[src/rtl/edge_tally.sv]
// edge_tally
// Counts per-node degree over a window of graph edges. Edges are accepted
// while collecting. The window closes when WINSIZE edges have been accepted
// or when win_end is pulsed. The per-node degree table is then frozen and
// published for a reader until rd_done. A one-cycle clear follows, and then
// collection restarts.
//
// Ports
//   clk, rst     clock (rising edge), asynchronous active-high reset
//   edge_vld     edge offer valid
//   edge_src     source node ID of the offered edge
//   edge_dst     destination node ID of the offered edge
//   edge_rdy     edge can be accepted this cycle (collecting only)
//   win_end      pulse: close the window early
//   data_rdy     window closed; degree table stable and readable
//   rd_addr      node ID for a table read
//   num_edges    registered degree of node rd_addr (1-cycle latency)
//   rd_done      pulse: reader finished, release the table
//   edges_total  accepted edge count of the closed window
//   err_oor      sticky: an accepted edge had an endpoint >= POPSIZE
module edge_tally #(
   parameter int POPSIZE = 100,
   parameter int WINSIZE = 200,
   localparam int CW = $clog2(WINSIZE) + 1
) (
   input  logic          clk,
   input  logic          rst,
   input  logic          edge_vld,
   input  logic [7:0]    edge_src,
   input  logic [7:0]    edge_dst,
   output logic          edge_rdy,
   input  logic          win_end,
   output logic          data_rdy,
   input  logic [7:0]    rd_addr,
   output logic [CW-1:0] num_edges,
   input  logic          rd_done,
   output logic [CW-1:0] edges_total,
   output logic          err_oor
);

   typedef enum logic [1:0] {
      ST_COLLECT = 2'd0,
      ST_PUBLISH = 2'd1,
      ST_CLEAR   = 2'd2
   } state_t;

   state_t                   state_r, state_s;
   logic                     accept_s, win_full_s, src_oor_s, dst_oor_s;
   logic [CW-1:0]            win_cnt_r, win_cnt_s, win_inc_s;
   logic [CW-1:0]            edges_total_r, edges_total_s;
   logic [CW-1:0]            num_edges_r, rd_val_s;
   logic [POPSIZE-1:0][CW-1:0] cnt_r, cnt_s;
   logic                     edge_rdy_r, data_rdy_r, err_oor_r;

   // Saturating add of a 0..2 increment; a count never wraps past all-ones.
   function automatic logic [CW-1:0] sat_add(input logic [CW-1:0] a,
                                             input logic [1:0]    b);
      logic [CW:0] sum;
      sum = {1'b0, a} + {{(CW-1){1'b0}}, b};
      return sum[CW] ? {CW{1'b1}} : sum[CW-1:0];
   endfunction

   // Accept decode, window-full detect and endpoint range checks.
   always_comb begin
      accept_s   = edge_vld && (state_r == ST_COLLECT);
      win_inc_s  = win_cnt_r + {{(CW-1){1'b0}}, 1'b1};
      win_full_s = accept_s && (win_inc_s == CW'(WINSIZE));
      src_oor_s  = (int'(edge_src) >= POPSIZE);
      dst_oor_s  = (int'(edge_dst) >= POPSIZE);
   end

   // Next-state logic for the collect / publish / clear cycle.
   always_comb begin
      state_s = state_r;
      case (state_r)
         ST_COLLECT: begin
            // A same-cycle accept is still counted; see the counter logic.
            if (win_full_s || win_end) state_s = ST_PUBLISH;
            else                       state_s = ST_COLLECT;
         end
         ST_PUBLISH: begin
            if (rd_done) state_s = ST_CLEAR;
            else         state_s = ST_PUBLISH;
         end
         ST_CLEAR: state_s = ST_COLLECT;
         default:  state_s = ST_COLLECT;
      endcase
   end

   // Window counter and the edge total captured when the window closes.
   always_comb begin
      win_cnt_s     = win_cnt_r;
      edges_total_s = edges_total_r;
      case (state_r)
         ST_COLLECT: begin
            if (accept_s) win_cnt_s = win_inc_s;
            else          win_cnt_s = win_cnt_r;
            if (state_s == ST_PUBLISH) edges_total_s = win_cnt_s;
            else                       edges_total_s = edges_total_r;
         end
         ST_CLEAR: begin
            win_cnt_s     = {CW{1'b0}};
            edges_total_s = {CW{1'b0}};
         end
         default: begin
            win_cnt_s     = win_cnt_r;
            edges_total_s = edges_total_r;
         end
      endcase
   end

   // Degree table update. An out-of-range endpoint matches no node, so it
   // is simply not counted. A self-loop hits the same node twice (+2).
   always_comb begin
      cnt_s = cnt_r;
      case (state_r)
         ST_COLLECT: begin
            for (int i = 0; i < POPSIZE; i++) begin
               cnt_s[i] = sat_add(cnt_r[i],
                  {1'b0, accept_s && (int'(edge_src) == i)} +
                  {1'b0, accept_s && (int'(edge_dst) == i)});
            end
         end
         ST_CLEAR: cnt_s = {(POPSIZE*CW){1'b0}};
         default:  cnt_s = cnt_r;
      endcase
   end

   // Table read mux; addresses beyond the population return zero.
   always_comb begin
      rd_val_s = {CW{1'b0}};
      for (int i = 0; i < POPSIZE; i++) begin
         rd_val_s = (int'(rd_addr) == i) ? cnt_r[i] : rd_val_s;
      end
   end

   // State, table and registered outputs.
   always_ff @(posedge clk or posedge rst) begin
      if (rst) begin
         state_r       <= ST_COLLECT;
         cnt_r         <= {(POPSIZE*CW){1'b0}};
         win_cnt_r     <= {CW{1'b0}};
         edges_total_r <= {CW{1'b0}};
         num_edges_r   <= {CW{1'b0}};
         edge_rdy_r    <= 1'b1;
         data_rdy_r    <= 1'b0;
         err_oor_r     <= 1'b0;
      end else begin
         state_r       <= state_s;
         cnt_r         <= cnt_s;
         win_cnt_r     <= win_cnt_s;
         edges_total_r <= edges_total_s;
         num_edges_r   <= rd_val_s;
         edge_rdy_r    <= (state_s == ST_COLLECT);
         data_rdy_r    <= (state_s == ST_PUBLISH);
         err_oor_r     <= err_oor_r | (accept_s & (src_oor_s | dst_oor_s));
      end
   end

   assign edge_rdy    = edge_rdy_r;
   assign data_rdy    = data_rdy_r;
   assign num_edges   = num_edges_r;
   assign edges_total = edges_total_r;
   assign err_oor     = err_oor_r;

endmodule

[config.mk]
export PLATFORM = asap7
export DESIGN_NAME = edge_tally
export DESIGN_NICKNAME = d
export VERILOG_FILES = /design/src/rtl/edge_tally.sv
export SDC_FILE = /design/constraint.sdc
export NUM_CORES = 2
export LEC_CHECK = 0
export BUFFER_PORTS_ARGS = -buffer_cell BUFx2_ASAP7_75t_R
export CORE_UTILIZATION = 30
export CORNER = WC
export DETAILED_ROUTE_END_ITERATION = 10
export PLACE_DENSITY = 0.49
export SLEW_MARGIN = 20
export SYNTH_ARGS = -nofsm -noshare
export SYNTH_HDL_FRONTEND = slang
export SYNTH_SLANG_ARGS = --single-unit
export TNS_END_PERCENT = 1
[constraint.sdc]
# times in ps, capacitances in fF
create_clock -name clk -period 9600 [get_ports clk]
set_input_delay 1920 -clock clk [delete_from_list [all_inputs] [get_ports clk]]
set_output_delay 1920 -clock clk [all_outputs]
set_load 2 [all_outputs]
; After elaboration in Yosys (flattened, before gate mapping)
; Index checks and enable logic that the tools add are counted.
[word_totals]
out_inout_bits = 21
input_bits = 29
ff_bits = 932
[op_classes]
n_addsub = 201
magnitude_cmp = 2
reduce_logical = 210
bitwise = 3
n_eq_ne = 302
muxes = 208
[op_table]
columns = operator, n
row1 = $mux 9, 202
row2 = $pmux 900 s2, 1
row3 = $add 9x2->10, 100
row4 = $eq 8x8->1 const B, 108
row5 = $eq 8x7->1 const B, 96
row6 = $eq 8x6->1 const B, 48
row7 = $logic_and 1x1->1, 202
row8 = $add 1x1->2, 100
row9 = $eq 8x5->1 const B, 24
row10 = $eq 8x4->1 const B, 12
row11 = $eq 8x3->1 const B, 6
row12 = $pmux 9 s2, 2
row13 = $eq 8x2->1 const B, 3
row14 = $logic_not 8->1, 3
row15 = $ge 8x7->1 const B, 2
row16 = $add 9x1->9 const B, 1
row17 = $eq 9x8->1 const B, 1
row18 = $eq 2x1->1 const B, 2
row19 = $logic_not 2->1, 2
row20 = $pmux 2 s2, 1
row21 = $eq 2x2->1 const B, 1
row22 = $mux 2, 1
row23 = $ne 2x1->1 const B, 1
row24 = $or 1x1->1, 2
row25 = other kinds (5), 5

; Longest topological paths before layout
[logic_depth]
depth_word = 101
ltp_mapped = 16
depth_no_buf = 11

; Worst setup path after synthesis
; No wires, ideal clock.
[synth_timing]
path_type = in2reg
from = input port edge_vld
to = register cnt_r[335] (netlist bit)
setup_ps = 33.3
stages = 15
t_required_ps = 9566.7
arrival_time_ps = 2634.6
slack_ps = 6932.2
cell_sequence = AND3x1 -> BUFx3 -> BUFx3 -> BUFx2 -> AND3x1 -> AND3x1 -> FAx1 -> OR3x1 -> OR3x1 -> OR3x1 -> OR3x1 -> INVx1 -> AO21x1 -> AO32x1 -> BUFx2
[synth_between]
elab_chain_cells = 6
word_cells_on_any_way = 7
[synth_lines]
columns = element, line
row1 = "start, declared", 28  ; input logic edge_vld,
row2 = $logic_and 1x1->1 (*), 65  ; accept_s = edge_vld && (state_r == ST_COLLECT);
row3 = $logic_and 1x1->1 (on tied branches), "120, 121"
row4 = $add 1x1->2 (*), 120  ; {1'b0, accept_s && (int'(edge_src) == i)} +
row5 = $add 9x2->10 (*), 59  ; sum = {1'b0, a} + {{(CW-1){1'b0}}, b};
row6 = $mux 9 (*), 60  ; return sum[CW] ? {CW{1'b1}} : sum[CW-1:0];
row7 = $pmux 900 s2 (*), 116  ; case (state_r)
row8 = "end signal, assigned", 141  ; cnt_r <= {(POPSIZE*CW){1'b0}};
row9 = "end signal, assigned", 150  ; cnt_r <= cnt_s;
row10 = "end, declared", 52  ; logic [POPSIZE-1:0][CW-1:0] cnt_r, cnt_s;
; Every way passes the cells marked *; elsewhere a longest branch is shown, timed or not.
; A chain may end at the register's enable or synchronous reset.

; Final worst setup path
[layout_timing]
from = input port edge_vld
to = register cnt_r[164] (netlist bit)
; Same word-level chain as after synthesis.

==> results.tsv <==
stage	metric	value	unit
sta	finalSetupViolCount	0	
detailed_routing	drt_first_iter_violations	2964	
synthesis	syn_area	933	µm²
placement	dp_hpwl	29.3	mm
die	die_h	57.8	µm
synthesis	ys_ff_latch	931	
detailed_routing	ant_nets	0	
setup_path	crit_slowest_cell	AND4x1	
setup_path	crit_arrival	2769	ps
pwr	powerDensity	246	mW/mm²
sta	finalMaxSlewViolations	0	
detailed_routing	dr.pass1.iters	5	
setup_path	cp-end-kind	flop	
synthesis	avgSynthCellArea	0.133	µm²
die	pin_count	50	
die	die-area	0.00334	mm²
global_routing	gr-usage-all-layers	13.7	%
sta	setup_tns	0	ps
die	rows	206	
sta	holdWs	88.8	ps
die	coreArea	0.00310	mm²
synthesis	ys_async_sr_fraction	100	%
setup_path	required	9703	ps
die	initial_core_util	30.1	%
detailed_routing	via_count	81300	
synthesis	ys_types	45	
synthesis	syn_inst	6995	
final_layout	diodes	0	
sta	max_freq	0.375	GHz
synthesis	yosysSeqAreaShare	37.8	%
global_routing	grt_max_degree	75	
synthesis	synth_comb_area_leader	compound AO/OA/AOI/OAI gates	
synthesis	yosysWarningCount	1	
detailed_routing	drc_errors	0	
setup_path	critPathMaxStageDelay	163	ps
status	outcome	complete, no violations	
placement	io_buffers	49	
sta	final_hold_viol_count	0	
clock_network	cts_setup_buffers	0	
clock_network	holdBufCountCts	0	
clock_network	clkTransAtPathRegs	22	ps
final_layout	fin_nets	7624	
final_layout	layout-drive-gt1-share	20.4	%
detailed_routing	route.detailed.wl_per_inst	4.90	µm
clock_network	cts_buffers	60	
synthesis	yosys.area_share.simple	20.7	%
clock_network	cts.sinks	931	
synthesis	synth_adder_area_share	2.89	%
sta	finalCritPeriodShare	27.8	%
die	dieWidth	57.8	µm
clock_network	h-tree-depth	2	
sta	slew_headroom	15.4	%
setup_path	cp-start-kind	input port	
setup_path	cp_common_cell	OR3x1	
detailed_routing	routed_wl	40.1	mm
job	maxCapViolations	0	
sta	rsz0062_at_grt	no	
placement	routabilityCongestion	0.678	
synthesis	synth-xor-area-share	0.275	%
synthesis	synth-compound-area-share	29.4	%
global_routing	grt_pass1_vias	64100	
setup_path	path_cells	BUFx2 > AND3x1 > BUFx2 > AND4x1 > AND2x2 > FAx1 > OR3x1 > OR3x1 > OR3x1 > OR3x1 > INVx1 > AO21x1 > AO32x1	
clock_network	cts_tree	done	
sta	min_period	2666	ps
setup_path	crit_fanout	30	
worst_hold_path	hold_path.class	flop to flop	
sta	worstMarginPinSlew	271	ps
synthesis	synth_ff_type	DFFASRHQNx1	
final_layout	synthToLayoutAreaGrowth	6.47	%
global_routing	grt_overflow	0	
detailed_routing	avgViaCountPerCell	9.95	
pwr	ir_drop	0.185	mV
global_routing	grt_pass1_wl	52.3	mm
sta	fin_skew	16.9	ps
pwr	p_leak	11100	nW
clock_network	cts_resized	0	
clock_network	clk_path_buf_depth	3	
clock_network	root_buffer	BUFx16f	
setup_path	worstSetupPathType	input port to flop	
clock_network	clock_latency	150	ps
final cells by class:
type / instances / area [µm²]
fillers: 14500 / 2110
multi-input cells: 4629 / 497
flip-flops and latches: 931 / 353
tie cells: 931 / 40.7
inverters: 755 / 33.2
clock buffers: 90 / 29.8
repair buffers: 194 / 19.4
well taps: 620 / 18.1
clock inverters: 23 / 2.30
worst paths after layout:
path	start	end	slack, ps	cells past startpoint
setup / recovery	edge_vld	cnt_r[164]	6934	13
hold / removal	cnt_r[849]	cnt_r[849]	89	1
setup reg to reg	state_r[0]	cnt_r[703]	8477	12
hold reg to reg	cnt_r[849]	cnt_r[849]	89	1
max in group asynchronous	rst	cnt_r[57]	7240	5
min in group asynchronous	rst	cnt_r[637]	1819	2
cells in the mapped netlist (all sizes together) (216+ instances only):
cell | number | area [µm²]
DFFASRHQN | 931 | 353
INV | 755 | 33.1
BUF | 679 | 50.1
OR3 | 621 | 54.3
AO21 | 579 | 50.7
OAI21 | 391 | 45.6
NOR2 | 329 | 28.8
OA21 | 318 | 32.5
OA33 | 312 | 45.5
AOI21 | 226 | 26.4
NAND2 | 219 | 19.2
OR4 | 216 | 22.0
power by group:
group / switching, W / internal (W) / total [W]
clock network: 0.0000369 / 0.0000553 / 0.0000929
registers: 0.00000760 / 0.0000569 / 0.0000662
logic: 0.0000536 / 0.0000226 / 0.0000850
total: 0.0000981 / 0.000135 / 0.000244
registers in the layout (all words and copies together) (netlist names):
name         count
cnt_r          900
edge_rdy         1
edges_total      9
err_oor          1
num_edges        9
state_r          2
win_cnt_r        9
metal layers:
layer	track usage, %	share of wire (%)	wire length, µm
M4	7.83	17	6640
M6	0.382	0.34	137
M2	29.0	32	12900
M7	0.182	0.17	67
M5	3.80	4.5	1790
M3	26.5	46	18500
critical path, delay by kind of cell:
kind            cells  cell delay [ps]
fa+ha+maj           1               55
simple gates        7              549
buf+inv             3              166
compound gates      2               63
through the flow:
stage / setup WS (ps) / total power [W] / area [µm²] / std cells / util (%)
2_1_floorplan: 2053 / 0.000136 / 974 / 7925 / -
3_3_place_gp: 6821 / 0.000149 / 959 / 8048 / 30.9
3_5_place_dp: 6822 / 0.000150 / 960 / 8054 / 31.0
4_1_cts: 6982 / 0.000242 / 992 / 8167 / 32.0
5_1_grt: 6947 / 0.000249 / 994 / 8173 / 32.1
6_report: 6934 / 0.000244 / 994 / 8173 / 32.1
cells in the final DEF, fill, tap and decap left out, types with 161 or more instances in the layout:
cell type / Yosys / routed
AOI21x1: 226 / 226
AOI22x1: 189 / 189
OA21x2: 318 / 318
AO21x1: 579 / 579
AND3x1: 161 / 161
OR3x1: 621 / 621
NOR2x1: 329 / 329
OR4x1: 216 / 216
OA33x2: 312 / 312
NAND2x1: 219 / 219
INVx1: 750 / 747
OR2x2: 206 / 206
TIEHIx1: 1 / 931
OAI21x1: 391 / 391
DFFASRHQNx1: 931 / 931
cell families after synthesis:
family	after synthesis
flip-flops	931
adder cells (fa/ha/maj)	154
AND/OR/NAND/NOR	2091
buffers and inverters	1434
AO/OA/AOI/OAI	2368
other	1
XOR/XNOR	16
No activity file was read; power rests on OpenSTA's default activity.
